File: config.mk
export PLATFORM = ihp-sg13g2
export DESIGN_NAME = rvc_packer
export DESIGN_NICKNAME = d
export VERILOG_FILES = /design/src/rtl/rvc_packer.sv
export SDC_FILE = /design/constraint.sdc
export NUM_CORES = 1
export LEC_CHECK = 0
export ABC_AREA = 1
export BUFFER_PORTS_ARGS = -buffer_cell sg13g2_buf_4
export CAP_MARGIN = 40
export CORE_ASPECT_RATIO = 1.25
export CORE_MARGIN = 30
export CORE_UTILIZATION = 40
export CTS_BUF_LIST = sg13g2_buf_4 sg13g2_buf_8
export DETAILED_ROUTE_END_ITERATION = 8
export PLACE_DENSITY = 0.63
export SLEW_MARGIN = 40
export SYNTH_ARGS = -nofsm -noshare
export SYNTH_HDL_FRONTEND = slang
export SYNTH_SLANG_ARGS = --single-unit
File: constraint.sdc
create_clock -name clk_i -period 4.4 [get_ports clk_i]
set_input_delay 0.22 -clock clk_i [delete_from_list [all_inputs] [get_ports clk_i]]
set_output_delay 0.22 -clock clk_i [all_outputs]
set_load 0.02 [all_outputs]
File: src/rtl/rvc_packer.sv
// rvc_packer: re-encodes RV32I instructions as RVC parcels where an exact equivalent
// exists and packs parcels little-endian into 32-bit words. RVC_PACK_CTRL_EN adds JAL/JALR/BEQ/BNE.
module rvc_packer #(
    parameter int CTRL_CNT_W = 16
) (
    input  logic                  clk_i,
    input  logic                  rst_i,
    input  logic                  in_valid_i,
    output logic                  in_ready_o,
    input  logic [31:0]           in_instr_i,
    input  logic                  flush_i,
    output logic                  out_valid_o,
    input  logic                  out_ready_i,
    output logic [31:0]           out_word_o,
    output logic                  illegal_o,
    output logic                  idle_o,
    output logic [CTRL_CNT_W-1:0] cmp_cnt_o
);

    logic [15:0]           pend_q;
    logic                  pend_v;
    logic [31:0]           out_q;
    logic                  out_v;
    logic                  illegal_q;
    logic [CTRL_CNT_W-1:0] cnt_q;

    logic        slot_free, accept, legal, is_c;
    logic [15:0] c_enc;

    assign slot_free  = !out_v || out_ready_i;
    assign in_ready_o = slot_free && !flush_i;
    assign accept     = in_valid_i && in_ready_o;
    assign legal      = (in_instr_i[1:0] == 2'b11);

    logic [6:0]  opc, f7;
    logic [4:0]  rd, rs1, rs2;
    logic [2:0]  f3;
    logic [11:0] imm_i, imm_s;
    logic        is_addi, is_add, is_lw, is_sw, imm6_ok;
    logic        rd_c, rs1_c, rs2_c, lw_sp_ok, sw_sp_ok, lw_c_ok, sw_c_ok;

    assign opc   = in_instr_i[6:0];
    assign rd    = in_instr_i[11:7];
    assign f3    = in_instr_i[14:12];
    assign rs1   = in_instr_i[19:15];
    assign rs2   = in_instr_i[24:20];
    assign f7    = in_instr_i[31:25];
    assign imm_i = in_instr_i[31:20];
    assign imm_s = {in_instr_i[31:25], in_instr_i[11:7]};

    assign is_addi = (opc == 7'h13) && (f3 == 3'b000);
    assign is_add  = (opc == 7'h33) && (f3 == 3'b000) && (f7 == 7'h00);
    assign is_lw   = (opc == 7'h03) && (f3 == 3'b010);
    assign is_sw   = (opc == 7'h23) && (f3 == 3'b010);
    assign imm6_ok = (imm_i[11:5] == 7'h00) || (imm_i[11:5] == 7'h7f);

    // x8..x15 are the only registers reachable through the 3-bit RVC fields
    assign rd_c  = (rd[4:3] == 2'b01);
    assign rs1_c = (rs1[4:3] == 2'b01);
    assign rs2_c = (rs2[4:3] == 2'b01);

    assign lw_sp_ok = (imm_i[11:8] == 4'h0) && (imm_i[1:0] == 2'b00);
    assign sw_sp_ok = (imm_s[11:8] == 4'h0) && (imm_s[1:0] == 2'b00);
    assign lw_c_ok  = (imm_i[11:7] == 5'h00) && (imm_i[1:0] == 2'b00);
    assign sw_c_ok  = (imm_s[11:7] == 5'h00) && (imm_s[1:0] == 2'b00);

`ifdef RVC_PACK_CTRL_EN
    logic [20:1] j_imm;
    logic [12:1] b_imm;
    logic        j_ok, b_ok;

    assign j_imm = {in_instr_i[31], in_instr_i[19:12], in_instr_i[20], in_instr_i[30:21]};
    assign b_imm = {in_instr_i[31], in_instr_i[7], in_instr_i[30:25], in_instr_i[11:8]};
    assign j_ok  = (j_imm[20:11] == 10'h000) || (j_imm[20:11] == 10'h3ff);
    assign b_ok  = (b_imm[12:8] == 5'h00) || (b_imm[12:8] == 5'h1f);
`endif

    always_comb begin
        is_c  = 1'b0;
        c_enc = 16'h0000;
        if (in_instr_i == 32'h0010_0073) begin
            is_c  = 1'b1;
            c_enc = 16'h9002;
        end else if (is_addi && rd == 5'd0 && rs1 == 5'd0 && imm_i == 12'h000) begin
            is_c  = 1'b1;
            c_enc = 16'h0001;
        end else if (is_addi && rd != 5'd0 && rs1 == 5'd0 && imm6_ok) begin
            is_c  = 1'b1;
            c_enc = {3'b010, imm_i[5], rd, imm_i[4:0], 2'b01};
        end else if (is_addi && rd != 5'd0 && rs1 == rd && imm_i != 12'h000 && imm6_ok) begin
            is_c  = 1'b1;
            c_enc = {3'b000, imm_i[5], rd, imm_i[4:0], 2'b01};
        end else if (is_add && rd != 5'd0 && rs1 == 5'd0 && rs2 != 5'd0) begin
            is_c  = 1'b1;
            c_enc = {4'b1000, rd, rs2, 2'b10};
        end else if (is_add && rd != 5'd0 && rs1 == rd && rs2 != 5'd0) begin
            is_c  = 1'b1;
            c_enc = {4'b1001, rd, rs2, 2'b10};
        end else if (is_lw && rd != 5'd0 && rs1 == 5'd2 && lw_sp_ok) begin
            is_c  = 1'b1;
            c_enc = {3'b010, imm_i[5], rd, imm_i[4:2], imm_i[7:6], 2'b10};
        end else if (is_sw && rs1 == 5'd2 && sw_sp_ok) begin
            is_c  = 1'b1;
            c_enc = {3'b110, imm_s[5:2], imm_s[7:6], rs2, 2'b10};
        end else if (is_lw && rd_c && rs1_c && lw_c_ok) begin
            is_c  = 1'b1;
            c_enc = {3'b010, imm_i[5:3], rs1[2:0], imm_i[2], imm_i[6], rd[2:0], 2'b00};
        end else if (is_sw && rs2_c && rs1_c && sw_c_ok) begin
            is_c  = 1'b1;
            c_enc = {3'b110, imm_s[5:3], rs1[2:0], imm_s[2], imm_s[6], rs2[2:0], 2'b00};
`ifdef RVC_PACK_CTRL_EN
        end else if (opc == 7'h6f && rd[4:1] == 4'h0 && j_ok) begin
            is_c  = 1'b1;
            c_enc = {~rd[0], 2'b01, j_imm[11], j_imm[4], j_imm[9:8], j_imm[10], j_imm[6],
                     j_imm[7], j_imm[3:1], j_imm[5], 2'b01};
        end else if (opc == 7'h67 && f3 == 3'b000 && imm_i == 12'h000 && rd[4:1] == 4'h0
                     && rs1 != 5'd0) begin
            is_c  = 1'b1;
            c_enc = {3'b100, rd[0], rs1, 5'd0, 2'b10};
        end else if (opc == 7'h63 && f3[2:1] == 2'b00 && rs2 == 5'd0 && rs1_c && b_ok) begin
            is_c  = 1'b1;
            c_enc = {2'b11, f3[0], b_imm[8], b_imm[4:3], rs1[2:0], b_imm[7:6], b_imm[2:1],
                     b_imm[5], 2'b01};
`endif
        end
    end

    always_ff @(posedge clk_i) begin
        if (rst_i) begin
            pend_q    <= '0;
            pend_v    <= 1'b0;
            out_q     <= '0;
            out_v     <= 1'b0;
            illegal_q <= 1'b0;
            cnt_q     <= '0;
        end else begin
            illegal_q <= accept && !legal;
            if (out_ready_i) out_v <= 1'b0;
            if (accept && legal) begin
                if (is_c) cnt_q <= cnt_q + CTRL_CNT_W'(1);
                if (!pend_v) begin
                    if (is_c) begin
                        pend_q <= c_enc;
                        pend_v <= 1'b1;
                    end else begin
                        out_q <= in_instr_i;
                        out_v <= 1'b1;
                    end
                end else if (is_c) begin
                    out_q  <= {c_enc, pend_q};
                    out_v  <= 1'b1;
                    pend_v <= 1'b0;
                end else begin
                    // 32-bit instruction straddles the word boundary; upper half stays pending
                    out_q  <= {in_instr_i[15:0], pend_q};
                    out_v  <= 1'b1;
                    pend_q <= in_instr_i[31:16];
                end
            end else if (flush_i && pend_v && slot_free) begin
                out_q  <= {16'h0001, pend_q};
                out_v  <= 1'b1;
                pend_v <= 1'b0;
            end
        end
    end

    assign out_valid_o = out_v;
    assign out_word_o  = out_q;
    assign illegal_o   = illegal_q;
    assign idle_o      = !pend_v && !out_v;
    assign cmp_cnt_o   = cnt_q;

endmodule

# --- Word-level counts from Yosys, hierarchy flattened ---
# Index checks and enable logic that the tools add are counted.
totals:
  elab_cells: 124
  mem_bits_rw: 0
  out_inout_bits: 52
  rom_bits: 0
  latchBits: 0
  memories: 0
  inputBits: 37
  register_bits: 67
classes:
  shift: 0
  order_cmp: 0
  mux: 38
  reduce_logical: 64
  n_mul: 0
  n_div: 0
  bitwise_logic: 0
  n_addsub: 1
  eq_ne: 15
ops:
  columns: ["cell", "n"]
  rows:
  - ["16-bit 2-to-1 mux", 13]
  - ["32-bit 2-to-1 mux", 5]
  - ["1-bit logical AND", 41]
  - ["32-bit by 21-bit equality test with 1-bit output, second input constant", 1]
  - ["1-bit 2-to-1 mux", 20]
  - ["16-bit by 1-bit adder with 16-bit output, second input constant", 1]
  - ["5-bit zero test", 3]
  - ["7-bit by 6-bit equality test with 1-bit output, second input constant", 2]
  - ["12-bit zero test", 1]
  - ["12-bit nonzero test", 1]
  - ["5-bit nonzero test", 2]
  - ["7-bit by 2-bit equality test with 1-bit output, second input constant", 1]
  - ["7-bit by 5-bit equality test with 1-bit output, second input constant", 1]
  - ["7-bit equality test, second input constant", 1]
  - ["7-bit zero test", 1]
  - ["2-bit by 1-bit equality test with 1-bit output, second input constant", 3]
  - ["5-bit by 2-bit equality test with 1-bit output, second input constant", 1]
  - ["5-bit equality test", 1]
  - ["1-bit zero test", 4]
  - ["2-bit zero test", 2]
  - ["4-bit zero test", 1]
  - ["2-bit AND reduction", 2]
  - ["2-bit nonzero test", 2]
  - ["3-bit by 2-bit equality test with 1-bit output, second input constant", 1]
  - ["other kinds (6)", 7]

# --- Logic depth before layout (Yosys ltp) ---
# Gate-level depths: netlist of the first run.
depth:
  word_depth: 18
  depth_mapped: 18
  ltp_nobuf: 17

# --- Worst setup path after synthesis of the first run ---
# OpenSTA, ideal clock, no wires.
synth_timing:
  path_kind: "input-to-reg"
  from: "input in_instr_i[0]"
  to: "register cnt_q[5] (netlist: cmp_cnt_o[5])"
  arrival_ns: 1.470
  setup_time_ns: 0.121
  n_path_buf: 0
  required_ns: 4.279
  slack_ns: 2.809
  path_stages: 14
  cell_sequence: "nand2_2 inv_4 nand3_1 nor2_2 nand3_1 nor2_2 a21oi_2 nand2_2 inv_4 nor2_2 nand3_1 nor3_2 nor2_1 nor2b_1"
synth_between:
  elab_chain_cells: 16
  elab_cells_between_ends: 48
  cone_classes: "eq/ne: 6; mux: 10; reduce/logical: 32"
synth_rtl:
  columns: ["element", "line", "rtl"]
  rows:
  - ["from (decl)", "10", "input logic [31:0] in_instr_i,"]
  - ["7-bit by 6-bit equality test with 1-bit output", "54", "assign is_sw = (opc == 7'h23) && (f3 == 3'b010);"]
  - ["1-bit logical AND", "54", null]
  - ["1-bit logical AND (3 in series)", "108", "end else if (is_sw && rs2_c && rs1_c && sw_c_ok) begin"]
  - ["1-bit 2-to-1 mux", "108", null]
  - ["1-bit 2-to-1 mux", "105", "end else if (is_lw && rd_c && rs1_c && lw_c_ok) begin"]
  - ["1-bit 2-to-1 mux", "102", "end else if (is_sw && rs1 == 5'd2 && sw_sp_ok) begin"]
  - ["1-bit 2-to-1 mux", "99", "end else if (is_lw && rd != 5'd0 && rs1 == 5'd2 && lw_sp_ok) begin"]
  - ["1-bit 2-to-1 mux", "96", "end else if (is_add && rd != 5'd0 && rs1 == rd && rs2 != 5'd0) begin"]
  - ["1-bit 2-to-1 mux", "93", "end else if (is_add && rd != 5'd0 && rs1 == 5'd0 && rs2 != 5'd0) begin"]
  - ["1-bit 2-to-1 mux", "90", "end else if (is_addi && rd != 5'd0 && rs1 == rd && imm_i != 12'h000 && imm6_ok) begin"]
  - ["1-bit 2-to-1 mux", "87", "end else if (is_addi && rd != 5'd0 && rs1 == 5'd0 && imm6_ok) begin"]
  - ["1-bit 2-to-1 mux", "84", "end else if (is_addi && rd == 5'd0 && rs1 == 5'd0 && imm_i == 12'h000) begin"]
  - ["1-bit 2-to-1 mux", "81", "if (in_instr_i == 32'h0010_0073) begin"]
  - ["2-bit AND reduction (no line) *", null, null]
  - ["to (signal assigned)", "140", "if (is_c) cnt_q <= cnt_q + CTRL_CNT_W'(1);"]
  - ["to (decl)", "25", "logic [CTRL_CNT_W-1:0] cnt_q;"]
# Mark *: on every way between the ends. The rest lies on a longest branch, timed or not.
# A chain may end at the register's enable or synchronous reset.

# --- Worst setup path in the final report of the first run ---
layout_timing:
  from: "input in_instr_i[30]"
  to: "register out_q[22] (netlist: out_word_o[22])"
layout_between:
  elab_chain_cells: 16
  elab_cells_between_ends: 51
  cone_classes: "eq/ne: 3; mux: 23; reduce/logical: 25"
layout_rtl:
  columns: ["element", "line", "rtl"]
  rows:
  - ["5-bit zero test", "64, 65", null]
  - ["1-bit logical AND", "65", "assign sw_c_ok = (imm_s[11:7] == 5'h00) && (imm_s[1:0] == 2'b00);"]
  - ["1-bit logical AND", "108", null]
  - ["16-bit 2-to-1 mux or 1-bit 2-to-1 mux (tied branches)", "108", null]
  - ["16-bit 2-to-1 mux or 1-bit 2-to-1 mux (tied branches)", "105", null]
  - ["16-bit 2-to-1 mux or 1-bit 2-to-1 mux (tied branches)", "102", null]
  - ["16-bit 2-to-1 mux or 1-bit 2-to-1 mux (tied branches)", "99", null]
  - ["16-bit 2-to-1 mux or 1-bit 2-to-1 mux (tied branches)", "96", null]
  - ["16-bit 2-to-1 mux or 1-bit 2-to-1 mux (tied branches)", "93", null]
  - ["16-bit 2-to-1 mux or 1-bit 2-to-1 mux (tied branches)", "90", null]
  - ["16-bit 2-to-1 mux or 1-bit 2-to-1 mux (tied branches)", "87", null]
  - ["16-bit 2-to-1 mux or 1-bit 2-to-1 mux (tied branches)", "84", null]
  - ["16-bit 2-to-1 mux or 1-bit 2-to-1 mux (tied branches)", "81", null]
  - ["32-bit 2-to-1 mux", "149", "end else if (is_c) begin"]
  - ["32-bit 2-to-1 mux", "141", "if (!pend_v) begin"]
  - ["32-bit 2-to-1 mux", "139", "if (accept && legal) begin"]
  - ["to (signal assigned)", "146", "out_q <= in_instr_i;"]
  - ["to (signal assigned)", "150", "out_q <= {c_enc, pend_q};"]
  - ["to (signal assigned)", "155", "out_q <= {in_instr_i[15:0], pend_q};"]
  - ["to (decl)", "22", "logic [31:0] out_q;"]
# Parallel ways exist; a longest one is shown, timed or not.

==> impl_results.md, run 1 <==
* Seq/Total Area, Yosys at 42.07%
* Slowest cell delay on critical path at 190 ps
* Total power consumption of the routed design at 1.414 mW
* Count of boundary I/O pins at 89
* Antenna cell count at 0
* Hold Path Class: in -> reg
* Number of buffers inserted for hold repair after clock tree synthesis at 0
* Post-synthesis area per instance at 13.00 sq um
* Crit path buffers/inverters at 6
* Rel. slew slack at 83.29%
* Slew at the pin closest to its max-slew limit at 419.0 ps
* Worst vdd rail ir drop at 2634 uV
* Mux share of post-synthesis cell area at 0%
* Die Area at 0.03997 sq mm
* First-pass GRT wire length at 32230 um
* Maximum clock skew at final layout at 3.519 ps
* Clock sink total at 67
* Final setup violation count at 0
* Max Fanout on Critical Path at 8
* Dominant combinational cell family by area after synthesis: simple AND/OR/NAND/NOR gates
* Total negative slack at 0 ps
* Leakage power summed over all cells at 625.6 nW
* Status: complete, but fails checks
* Most frequent cells in the layout: 91 x sg13g2_nand2_1, 90 x sg13g2_a21oi_1, 88 x sg13g2_buf_4
* Routed wire length at 21190 um
* Post CTS Setup Buffer Count at 0
* Compound-cell area share of the yosys netlist at 18.74%
* Pins over their fanout limit at 1
* Number of instances in the synthesized netlist at 600
* DRT Metal2 WL at 10860 um
* Pre-CTS worst setup slack at 1990 ps
* Minimum hold slack at 148.3 ps
* Setup repair after global routing missed its margin: no
* CP Cell Sequence: buf_4, nor2_1, nand3_1, nor2b_1, nand2_1, nand2_1, nand2_1, a21oi_2, nand2_2, nand2_1, nand2_2, inv_2, buf_1, buf_1, buf_1, buf_1, o21ai_1, a21oi_1
* Vert. Die Dim at 216.1 um
* Number of warnings issued by yosys at 1
* Share of layout cells above drive strength 1 at 17.36%
* Depth of the CTS H-tree at 4
* Violation count after the first detailed-route iteration at 279
* Flip-flop and latch count after synthesis at 67
* Simple-gate area share of the yosys netlist at 30.28%
* Count of unresolved DRC violations after routing at 0
* Number of hold violations in the final report at 0
* Cell family with most CP delay: simple AND/OR/NAND/NOR gates
* PnR worst setup slack at 2145 ps
* Data required time at the worst endpoint at 4500 ps
* Number of fill cells at 1160
* Largest net degree at the start of global routing at 17
* Metal4 wire length at 930 um
* Last weighted congestion value of the routability-driven placer at 0.5184
* Most frequent standard cell in the layout excluding fill and tap cells: sg13g2_nand2_1
* Quantity of gates resized following cts at 0
* Timing-limited maximum frequency at 443.5 MHz
* Signed area change from the synthesized netlist to the final layout at 28.05%
* Well-Tap Cells at 0
* Clock root buffer: sg13g2_buf_8
* Vias/cell at 5.850
* Number of antenna violations at the first check in global routing at 0
* CTS tree: built
* Max-capacitance violation count at 0
* Total clock buffers created by CTS at 17
* Power per cell area at 141.5 mW/mm^2
* Number of distinct library cells after synthesis at 31
* Horizontal die dimension at 184.9 um
* Half-perimeter wire length of the detailed placement result at 17670 um
* GRT Total Usage at 7.131%
* Count of nets left with antenna violations after detail routing at 0
* Latest clock arrival within the worst-skew pair at 220 ps
* Buffers from clock root to sink, at most at 2
* Critical path capture point type: flip-flop
* Area used by sequential logic in the layout at 0.003282 sq mm
* Routed wire per std cell at 26.86 um
* Number of buffers inserted by port buffering at 88
* Placeable core region at 0.01927 sq mm
* Final count of pins violating max slew at 0
* Time the worst path needs with I/O delays and setup at 2255 ps
* Net count of the finished layout at 815
* Post-layout utilization of the core at 51.85%
* Routed wl Metal3 at 9408 um
* Via count of the first global-routing pass at 4669
* Type of the worst setup path: in -> reg
* Count of standard-cell rows at 41
* Critical path's slowest cell: sg13g2_buf_1
* Parity-gate share of the synthesized area counting xor and xnor cells at 0.9303%
* CTS clock-pin slew for the worst setup and hold paths at 30 ps
* Effective utilization at floorplan at 40.49%
* Area occupied by multi-input gates at 0.003897 sq mm
* Leftover overflow at the end of global routing at 0
* Mapped cell area at 0.007802 sq mm
* Arrival time at the worst endpoint at 2360 ps
* Sort of element at the start of the critical path: primary input
* Vias at 4616
* Final worst-path cycle share at 51.24%
* Failing checks: max-fanout violations
* Length of the first detailed-routing pass in iterations at 4
## per-stage QoR
stage | area, sq um | std cells
2_1_floorplan | 8281 | 666
3_3_place_gp | 9518 | 759
3_5_place_dp | 9518 | 759
4_1_cts | 9990 | 789
5_1_grt | 9990 | 789
6_report | 9990 | 789
## synth_stat cells
cell type,number,share of area [%]
sg13g2_nor2b_1,18,2.1
sg13g2_a21o_1,1,0.16
sg13g2_nand3_1,23,2.7
sg13g2_a22oi_1,10,1.4
sg13g2_nor2b_2,1,0.16
sg13g2_nand2_1,91,8.5
sg13g2_nand2_2,7,0.98
sg13g2_buf_4,6,1.1
sg13g2_a21oi_1,90,10
sg13g2_nor4_1,2,0.28
sg13g2_nand2b_2,1,0.19
sg13g2_and2_1,4,0.47
sg13g2_nor3_2,5,1.0
sg13g2_o21ai_1,53,6.2
sg13g2_nand3b_1,1,0.16
sg13g2_nor2_1,82,7.6
sg13g2_a221oi_1,1,0.19
sg13g2_inv_2,5,0.47
sg13g2_tiehi,1,0.093
sg13g2_nand4_1,5,0.70
sg13g2_buf_1,15,1.4
sg13g2_dfrbpq_1,67,42
sg13g2_xnor2_1,5,0.93
sg13g2_inv_4,2,0.28
sg13g2_buf_2,9,1.0
sg13g2_a21oi_2,2,0.37
sg13g2_nor2_2,9,1.3
sg13g2_inv_1,47,3.3
sg13g2_buf_8,1,0.30
sg13g2_nor3_1,29,3.4
sg13g2_nand2b_1,7,0.81
## final cells by class
type | count | share of cell area, %
clock buffer | 17 | 4.014
clock inverter | 13 | 0.7083
inverter | 54 | 3.142
multi-input combinational | 447 | 39.01
sequential | 67 | 32.86
tie | 67 | 4.867
timing repair buffer | 124 | 15.40
## state kept, by name (all words and copies together) (netlist names)
register / count
cmp_cnt_o: 16
illegal_o: 1
out_valid_o: 1
out_word_o: 32
pend_q: 16
pend_v: 1
## logic make-up after synthesis
kind of cell	Yosys count
compound gates	157
buf+inv	85
simple gates	285
flops	67
xor+xnor	5
other cells	1
## worst reg2reg max path, stage delays in order (launching register included)
cell and delay [ps]:
sg13g2_dfrbpq_1 190, sg13g2_nand2b_1 40, sg13g2_inv_1 50, sg13g2_nor2_1 100, sg13g2_nand2_1 80, sg13g2_nor2_1 160, sg13g2_inv_2 50, sg13g2_nor2_1 330
sg13g2_nand2_1 170, sg13g2_nand2_2 120, sg13g2_inv_2 90, sg13g2_buf_1 120, sg13g2_buf_1 120, sg13g2_buf_1 140, sg13g2_buf_1 160, sg13g2_o21ai_1 130
sg13g2_a21oi_1 50
## power breakdown
part / internal [mW] / switching [mW] / total, mW
Sequential: 0.837 / 0.00387 / 0.841
Clock: 0.290 / 0.181 / 0.471
Combinational: 0.0405 / 0.0615 / 0.102
Total: 1.17 / 0.246 / 1.41
## metal layers
metal	vias up	part of all wire, %	track usage [%]
Metal1	2344	-	-
Metal4	0	4.4	0.2161
Metal3	159	44	11.32
Metal5	-	0	0
Metal2	2113	51	17.58
## path summary, 6_finish.rpt
kind | cells after the start | slack [ps] | end | start
hold reg to reg | 2 | 300 | pend_q[14] | pend_q[14]
hold / removal | 2 | 150 | out_word_o[24] | rst_i
setup / recovery | 18 | 2150 | out_word_o[22] | in_instr_i[30]
setup reg to reg | 16 | 2170 | out_word_o[22] | out_valid_o
No activity file was read; power rests on OpenSTA's default activity.
==> run 2: changes to the inputs <==
--- a/config.mk
+++ b/config.mk
@@ -13,7 +13,7 @@
 export CORE_UTILIZATION = 40
 export CTS_BUF_LIST = sg13g2_buf_4 sg13g2_buf_8
 export DETAILED_ROUTE_END_ITERATION = 8
-export PLACE_DENSITY = 0.63
+export PLACE_DENSITY = 0.65
 export SLEW_MARGIN = 40
 export SYNTH_ARGS = -nofsm -noshare
 export SYNTH_HDL_FRONTEND = slang
==> constraint.sdc (replaced) <==
create_clock -name clk_i -period 1.97 [get_ports clk_i]
set_input_delay 0.0985 -clock clk_i [delete_from_list [all_inputs] [get_ports clk_i]]
set_output_delay 0.0985 -clock clk_i [all_outputs]
set_load 0.02 [all_outputs]
==> run 2 against run 1 <==
The flow still finishes with violations (max-fanout violations). Non-clock buffer count rose by 10. Critical path type is now reg -> reg. Via count fell by 2.0%. Core utilization rose by 0.58 points. Die area did not move. Final area rose by 1.1%. Cell count rose by 1.3%. Clock power rose by 120%. Clock skew rose by 2.8 ps. Largest power group unchanged. Sequential share of layout area fell by 0.37 points.
==> impl_results.md, run 2 (synthesized netlist as in run 1, its figures left out) <==
* Buffers from clock root to sink, at most at 2 (unchanged)
* Start point of the critical path: out_valid_o (was in_instr_i[30])
* Cell family with most CP delay: simple AND/OR/NAND/NOR gates (unchanged)
* Most frequent standard cell in the layout excluding fill and tap cells: sg13g2_nand2_1 (unchanged)
* Max FFs per register at 32 (unchanged)
* Vias/cell at 5.660 (was 5.850)
* Maximum clock skew at final layout at 6.339 ps (was 3.519 ps)
* Slowest cell delay on critical path at 260 ps (was 190 ps)
* Largest net degree at the start of global routing at 17 (unchanged)
* Critical path's most frequent cell: sg13g2_nor2_1
* Area occupied by multi-input gates at 0.003897 sq mm (unchanged)
* Vias at 4522 (was 4616)
* Number of buffers inserted by port buffering at 88 (unchanged)
* Number of fill cells at 1193 (was 1160)
* Type of the worst setup path: reg -> reg (was in -> reg)
* Via count of the first global-routing pass at 4570 (was 4669)
* Count of unresolved DRC violations after routing at 0 (unchanged)
* Total negative slack at 0 ps (unchanged)
* Int Pwr at 2.609 mW (was 1.167 mW)
* Origin of the critical flop-to-flop path: out_valid_o (unchanged)
* Final setup violation count at 0 (unchanged)
* Antenna cell count at 0 (unchanged)
* Pins over their fanout limit at 1 (unchanged)
* Worst vdd rail ir drop at 4925 uV (was 2634 uV)
* Leftover overflow at the end of global routing at 0 (unchanged)
* Net count of the finished layout at 825 (was 815)
* Effective utilization at floorplan at 40.49% (unchanged)
* Timing-limited maximum frequency at 581.0 MHz
* Horizontal die dimension at 184.9 um (unchanged)
* Max Fanout on Critical Path at 8 (unchanged)
* Routed wire length at 20660 um (was 21190 um)
* Worst setup slack for register-to-register paths at 250 ps (was 2170 ps)
* Most frequent cells in the layout: 91 x sg13g2_nand2_1, 90 x sg13g2_a21oi_1, 90 x sg13g2_buf_4 (was 91 x sg13g2_nand2_1, 90 x sg13g2_a21oi_1, 88 x sg13g2_buf_4)
* Critical path capture point type: flip-flop (unchanged)
* Post-layout utilization of the core at 52.43% (was 51.85%)
* Latest clock arrival within the worst-skew pair at 230 ps (was 220 ps)
* Number of antenna violations at the first check in global routing at 0 (unchanged)
* Cells on worst reg2reg path at 12 (was 16)
* Max-capacitance violation count at 0 (unchanged)
* CTS tree: built (unchanged)
* Number of hold violations in the final report at 0 (unchanged)
* Length of the first detailed-routing pass in iterations at 4 (unchanged)
* GRT Total Usage at 6.940% (was 7.131%)
* Total clock buffers created by CTS at 17 (unchanged)
* Hold Path Class: in -> reg (unchanged)
* Total number of cells along the worst setup path at 12 (was 18)
* Count of boundary I/O pins at 89 (unchanged)
* Sort of element at the start of the critical path: flip-flop (was primary input)
* R2R Path End: cmp_cnt_o[5] (was out_word_o[22])
* Signed area change from the synthesized netlist to the final layout at 29.49% (was 28.05%)
* Non-filler instance count after layout at 799 (was 789)
* Setup repair after global routing missed its margin: no (unchanged)
* First-pass GRT wire length at 31100 um (was 32230 um)
* Half-perimeter wire length of the detailed placement result at 17530 um (was 17670 um)
* Area used by sequential logic in the layout at 0.003282 sq mm (unchanged)
* CTS clock-pin slew for the worst setup and hold paths at 30 ps (about the same)
* Status: complete, but fails checks (unchanged)
* Critical path's slowest cell: sg13g2_nand3_1 (was sg13g2_buf_1)
* Share of layout cells above drive strength 1 at 18.15% (was 17.36%)
* Count of standard-cell rows at 41 (unchanged)
* Clock root buffer: sg13g2_buf_8 (unchanged)
* Post CTS Setup Buffer Count at 0 (unchanged)
* Post-route cell area at 0.01010 sq mm (was 0.009990 sq mm)
* Leakage power summed over all cells at 612.1 nW (was 625.6 nW)
* Final worst-path cycle share at 87.37%
* Switching share of power at 17.12% (was 17.41%)
* Failing checks: max-fanout violations (unchanged)
* Well-Tap Cells at 0 (unchanged)
* Placeable core region at 0.01927 sq mm (unchanged)
* Routed wire per std cell at 25.85 um (was 26.86 um)
* Clock share of power at 33.0% (was 33.3%)
* Arrival time at the worst endpoint at 1840 ps (was 2360 ps)
* Endpoint of the most critical setup path: cmp_cnt_o[5] (was out_word_o[22])
* Minimum hold slack at 34.96 ps (was 148.3 ps)
* Rel. slew slack at 90.00% (was 83.29%)
* Cell count after placement at 769 (was 759)
* Combinational cell fraction of total power at 7.4% (was 7.2%)
* Last weighted congestion value of the routability-driven placer at 0.5451 (was 0.5184)
* Final count of pins violating max slew at 0 (unchanged)
* Vert. Die Dim at 216.1 um (unchanged)
* Depth of the CTS H-tree at 4 (unchanged)
* Time the worst path needs with I/O delays and setup at 1721 ps
* Die Area at 0.03997 sq mm (unchanged)
* Crit path buffers/inverters at 3 (was 6)
* Data required time at the worst endpoint at 2090 ps (was 4500 ps)
* Switch Pwr at 0.5390 mW (was 0.2461 mW)
* Violation count after the first detailed-route iteration at 192 (was 279)
* Power per cell area at 311.7 mW/mm^2 (was 141.5 mW/mm^2)
* Count of nets left with antenna violations after detail routing at 0 (unchanged)
* Portion of total power attributed to sequential cells at 59.6% (was 59.5%)
* Count of cells along the worst hold path at 3 (was 2)
* Post-placement cell area at 0.009631 sq mm (was 0.009518 sq mm)
* Clock sink total at 67 (unchanged)
* Quantity of gates resized following cts at 0 (unchanged)
* CP Cell Sequence: nand2b_1, inv_1, nor2_1, nand2_1, nor2_1, inv_2, buf_1, nor2_2, nand3_1, nor2_1, nor2_1, nor2b_1 (was buf_4, nor2_1, nand3_1, nor2b_1, nand2_1, nand2_1, nand2_1, a21oi_2, nand2_2, nand2_1, nand2_2, inv_2, buf_1, buf_1, buf_1, buf_1, o21ai_1, a21oi_1)
* Slew at the pin closest to its max-slew limit at 250.8 ps (was 419.0 ps)
==> run 2: changes by cell type in the layout (fill, tap and decap cells not counted), sizes merged <==
cell	previous run	this run
buf	141	151
==> run 2: stage by stage <==
step / power [mW] / setup WS [ps]
finish: 3.149 / 248.9
global route: 3.260 / 1.034
CTS: 3.168 / 222.4
detailed placement: 2.126 / 58.45
global placement: 2.125 / 63.96
floorplan: 2.008 / 390.4
==> run 2: timing repair <==
item / in CTS / in global routing
endpoints found under the hold margin: 0 / 0
setup endpoints to repair: 0 / 1
hold buffers: 0 / 0
==> run 2: area by class of cell <==
type | instances | area share [%]
Multi-Input combinational cell | 447 | 38.58
Sequential cell | 67 | 32.49
Timing Repair Buffer | 134 | 16.34
Tie cell | 67 | 4.813
Clock buffer | 17 | 3.969
Inverter | 54 | 3.107
Clock inverter | 13 | 0.7004
==> run 2: worst min path at each step <==
stage | from | end | slack (ps)
6_report | in_valid_i | illegal_o | 30
3_3_place_gp | in_valid_i | illegal_o | 270
4_1_cts | in_valid_i | illegal_o | 30
2_1_floorplan | in_valid_i | illegal_o | 200
3_5_place_dp | in_valid_i | illegal_o | 270
5_1_grt | rst_i | illegal_o | 10
==> run 2: tightest hold or removal path, cell delays in order <==
cell and delay (ps):
sg13g2_buf_4 60, sg13g2_nand2_1 50, sg13g2_nor3_1 30
==> run 2: power by group through the flow <==
stage	clock network, mW	logic, mW	registers, mW
after floorplan	0	0.104	1.90
after global placement	0	0.231	1.89
after detailed placement	0	0.232	1.89
after CTS	1.06	0.233	1.88
after global routing	1.13	0.257	1.88
final	1.04	0.233	1.88
==> run 2: routing by layer <==
layer | global-route usage [%] | wire length (um) | vias up
Metal2 | 17.25 | 10790 | 2029
Metal3 | 10.96 | 8984 | 128
Metal1 | - | - | 2365
Metal4 | 0.1404 | 882 | 0
Metal5 | 0 | 0 | -
==> run 3: changes to the inputs <==
==> constraint.sdc (replaced) <==
create_clock -name clk_i -period 1.97 [get_ports clk_i]
set_input_delay 0.591 -clock clk_i [delete_from_list [all_inputs] [get_ports clk_i]]
set_output_delay 0.591 -clock clk_i [all_outputs]
set_load 0.02 [all_outputs]
==> run 3 against run 2 <==
The run still ends with max-fanout violations unresolved. Final area increased by 13%. Combinational power is 21% higher. Maximum frequency down 11%. Sequential cell count did not move. Global-route usage is 0.44 points higher.
==> impl_results.md, run 3 (synthesized netlist as in run 1, its figures left out) <==
* Post-route cell area at 0.01142 sq mm (was 0.01010 sq mm)
* Switching share of power at 17.45% (was 17.12%)
* Metal4 wire length at 1189 um (was 882 um)
* Sort of element at the start of the critical path: primary input (was flip-flop)
* First-pass GRT wire length at 33680 um (was 31100 um)
* Depth of the CTS H-tree at 4 (unchanged)
* Leftover overflow at the end of global routing at 0 (unchanged)
* R2R Path End: cmp_cnt_o[15] (was cmp_cnt_o[5])
* Total clock buffers created by CTS at 17 (unchanged)
* Setup repair after global routing missed its margin: yes (was no)
* Time the worst path needs with I/O delays and setup at 1933 ps (was 1721 ps)
* Minimum hold slack at 311.2 ps (was 34.96 ps)
* Total number of cells along the worst setup path at 17 (was 12)
* Number of buffers inserted by port buffering at 88 (unchanged)
* Share of layout cells above drive strength 1 at 19.64% (was 18.15%)
* Portion of total power attributed to sequential cells at 58.6% (was 59.6%)
* Well-Tap Cells at 0 (unchanged)
* CP Cell Sequence: buf_16, nand2_2, inv_4, nand3_1, buf_4, nor2_2, nand3_1, nor2_2, a21oi_2, nand2_2, buf_1, nand3_1, nor3_2, buf_2, nand3_1, nand2_1, nor2b_1 (was nand2b_1, inv_1, nor2_1, nand2_1, nor2_1, inv_2, buf_1, nor2_2, nand3_1, nor2_1, nor2_1, nor2b_1)
* Latest clock arrival within the worst-skew pair at 230 ps (about the same)
* GRT Total Usage at 7.376% (was 6.940%)
* Count of nets left with antenna violations after detail routing at 0 (unchanged)
* Largest net degree at the start of global routing at 17 (unchanged)
* Max Fanout on Critical Path at 5 (was 8)
* Last weighted congestion value of the routability-driven placer at 0.5386 (was 0.5451)
* Net count of the finished layout at 963 (was 825)
* Crit path buffers/inverters at 5 (was 3)
* Count of unresolved DRC violations after routing at 0 (unchanged)
* Maximum clock skew at final layout at 7.209 ps (was 6.339 ps)
* Non-filler instance count after layout at 937 (was 799)
* Origin of the critical flop-to-flop path: cmp_cnt_o[0] (was out_valid_o)
* Vias at 5090 (was 4522)
* Final count of pins violating max slew at 0 (unchanged)
* Horizontal die dimension at 184.9 um (unchanged)
* Final worst-path cycle share at 98.10% (was 87.37%)
* Effective utilization at floorplan at 40.49% (unchanged)
* Hold Path Class: reg -> reg (was in -> reg)
* Pre-CTS worst setup slack at -205.5 ps (was 58.45 ps)
* Violation count after the first detailed-route iteration at 256 (was 192)
* Worst vdd rail ir drop at 14510 uV (was 4925 uV)
* Start point of the critical path: in_instr_i[1] (was out_valid_o)
* Failing checks: max-fanout violations (unchanged)
* Number of fill cells at 1110 (was 1193)
* Vias/cell at 5.432 (was 5.660)
* Post-placement cell area at 0.01076 sq mm (was 0.009631 sq mm)
* Routed wire per std cell at 23.47 um (was 25.85 um)
* Critical path capture point type: flip-flop (unchanged)
* Vert. Die Dim at 216.1 um (unchanged)
* CTS tree: built (unchanged)
* Type of the worst setup path: in -> reg (was reg -> reg)
* Endpoint of the most critical setup path: cmp_cnt_o[15] (was cmp_cnt_o[5])
* PnR worst setup slack at 37.38 ps (was 248.9 ps)
* Slew at the pin closest to its max-slew limit at 183.4 ps (was 250.8 ps)
* Max FFs per register at 32 (unchanged)
* Timing-limited maximum frequency at 517.4 MHz (was 581.0 MHz)
* Clock root buffer: sg13g2_buf_8 (unchanged)
* Final setup violation count at 0 (unchanged)
* Placeable core region at 0.01927 sq mm (unchanged)
* Length of the first detailed-routing pass in iterations at 5 (was 4)
* Buffers from clock root to sink, at most at 2 (unchanged)
* Arrival time at the worst endpoint at 2050 ps (was 1840 ps)
* Cell count after placement at 895 (was 769)
* CTS clock-pin slew for the worst setup and hold paths at 30 ps (about the same)
* Half-perimeter wire length of the detailed placement result at 18710 um (was 17530 um)
* Signed area change from the synthesized netlist to the final layout at 46.42% (was 29.49%)
* Most frequent cells in the layout: 152 x sg13g2_buf_1, 99 x sg13g2_buf_4, 90 x sg13g2_a21oi_1 (was 91 x sg13g2_nand2_1, 90 x sg13g2_a21oi_1, 90 x sg13g2_buf_4)
* DRT Metal2 WL at 11530 um (was 10790 um)
* Combinational cell fraction of total power at 8.8% (was 7.4%)
* Routed wire length at 21990 um (was 20660 um)
* Post-layout utilization of the core at 59.29% (was 52.43%)
* Data required time at the worst endpoint at 2090 ps (about the same)
* Leakage power summed over all cells at 552.8 nW (was 612.1 nW)
* Routed wl Metal3 at 9275 um (was 8984 um)
* Antenna cell count at 0 (unchanged)
* Critical path's slowest cell: sg13g2_nor3_2 (was sg13g2_nand3_1)
* Number of hold violations in the final report at 0 (unchanged)
* Cells on worst reg2reg path at 12 (unchanged)
* Clock sink total at 67 (unchanged)
* Power per cell area at 280.6 mW/mm^2 (was 311.7 mW/mm^2)
* Clock share of power at 32.6% (was 33.0%)
* Via count of the first global-routing pass at 5067 (was 4570)
* Most frequent standard cell in the layout excluding fill and tap cells: sg13g2_buf_1 (was sg13g2_nand2_1)
* Int Pwr at 2.645 mW (was 2.609 mW)
* Rel. slew slack at 92.69% (was 90.00%)
* Status: complete, but fails checks (unchanged)
* Max-capacitance violation count at 0 (unchanged)
* Pins over their fanout limit at 1 (unchanged)
* Worst setup slack for register-to-register paths at 390 ps (was 250 ps)
* Switch Pwr at 0.5595 mW (was 0.5390 mW)
* Count of boundary I/O pins at 89 (unchanged)
* Critical path's most frequent cell: sg13g2_nand3_1 (was sg13g2_nor2_1)
* Cell family with most CP delay: simple AND/OR/NAND/NOR gates (unchanged)
* Number of antenna violations at the first check in global routing at 0 (unchanged)
* Die Area at 0.03997 sq mm (unchanged)
* Count of standard-cell rows at 41 (unchanged)
* Slowest cell delay on critical path at 160 ps (was 260 ps)
==> run 3: changes by cell type in the layout (fill, tap and decap cells not counted), sizes merged <==
cell and delta:
buf +138
==> run 3: worst reg2reg max path: cells and delay by family, from the launching register on <==
kind,cells,stage delay [ps]
AND/OR/NAND/NOR,10,1040
flip-flops,1,210
buffers and inverters,2,190
==> run 3: power by group through the flow <==
stage          combinational (mW)  clock (mW)  sequential (mW)
3_5_place_dp                0.271           0             1.89
6_report                    0.283        1.04             1.88
3_3_place_gp                0.268           0             1.89
2_1_floorplan               0.104           0             1.90
4_1_cts                     0.272        1.07             1.88
5_1_grt                     0.310        1.12             1.88
==> run 3: what timing repair did <==
item / in CTS / in global routing
setup buffers: 0 / 12
endpoints found under the setup margin: 0 / 57
hold buffers: 0 / 0
gates resized for setup: 0 / 19
==> run 3: cell type report <==
cell class              count  area (sq um)  share of cell area, %
tie cells                  67         486.3                  4.257
flip-flops and latches     67          3282                  28.73
repair buffers            272          2912                  25.49
multi-input cells         447          3955                  34.63
clock buffers              17         401.0                  3.510
clock inverters            13         70.76                 0.6194
inverters                  54         315.7                  2.764
==> run 3: routing by layer <==
metal / share of wire (%) / global-route usage (%) / vias up
Metal1: - / - / 2636
Metal2: 52 / 18.79 / 2274
Metal3: 42 / 11.34 / 180
Metal4: 5.4 / 0.07563 / 0
Metal5: 0 / 0 / -
==> run 3: metrics by stage <==
stage | setup TNS (ps) | power, mW
3_3_place_gp | -5026 | 2.162
2_1_floorplan | 0 | 2.008
3_5_place_dp | -8503 | 2.166
6_report | 0 | 3.206
5_1_grt | -290.1 | 3.311
4_1_cts | 0 | 3.219
==> run 3: worst min path at each step <==
stage	from	end	slack [ps]	cells past startpoint
final	pend_q[4]	pend_q[4]	310	2
after global routing	pend_q[4]	pend_q[4]	320	2
after CTS	pend_q[4]	pend_q[4]	310	2
after detailed placement	pend_q[4]	pend_q[4]	300	2
after global placement	pend_q[14]	pend_q[14]	290	2
after floorplan	pend_q[14]	pend_q[14]	270	2
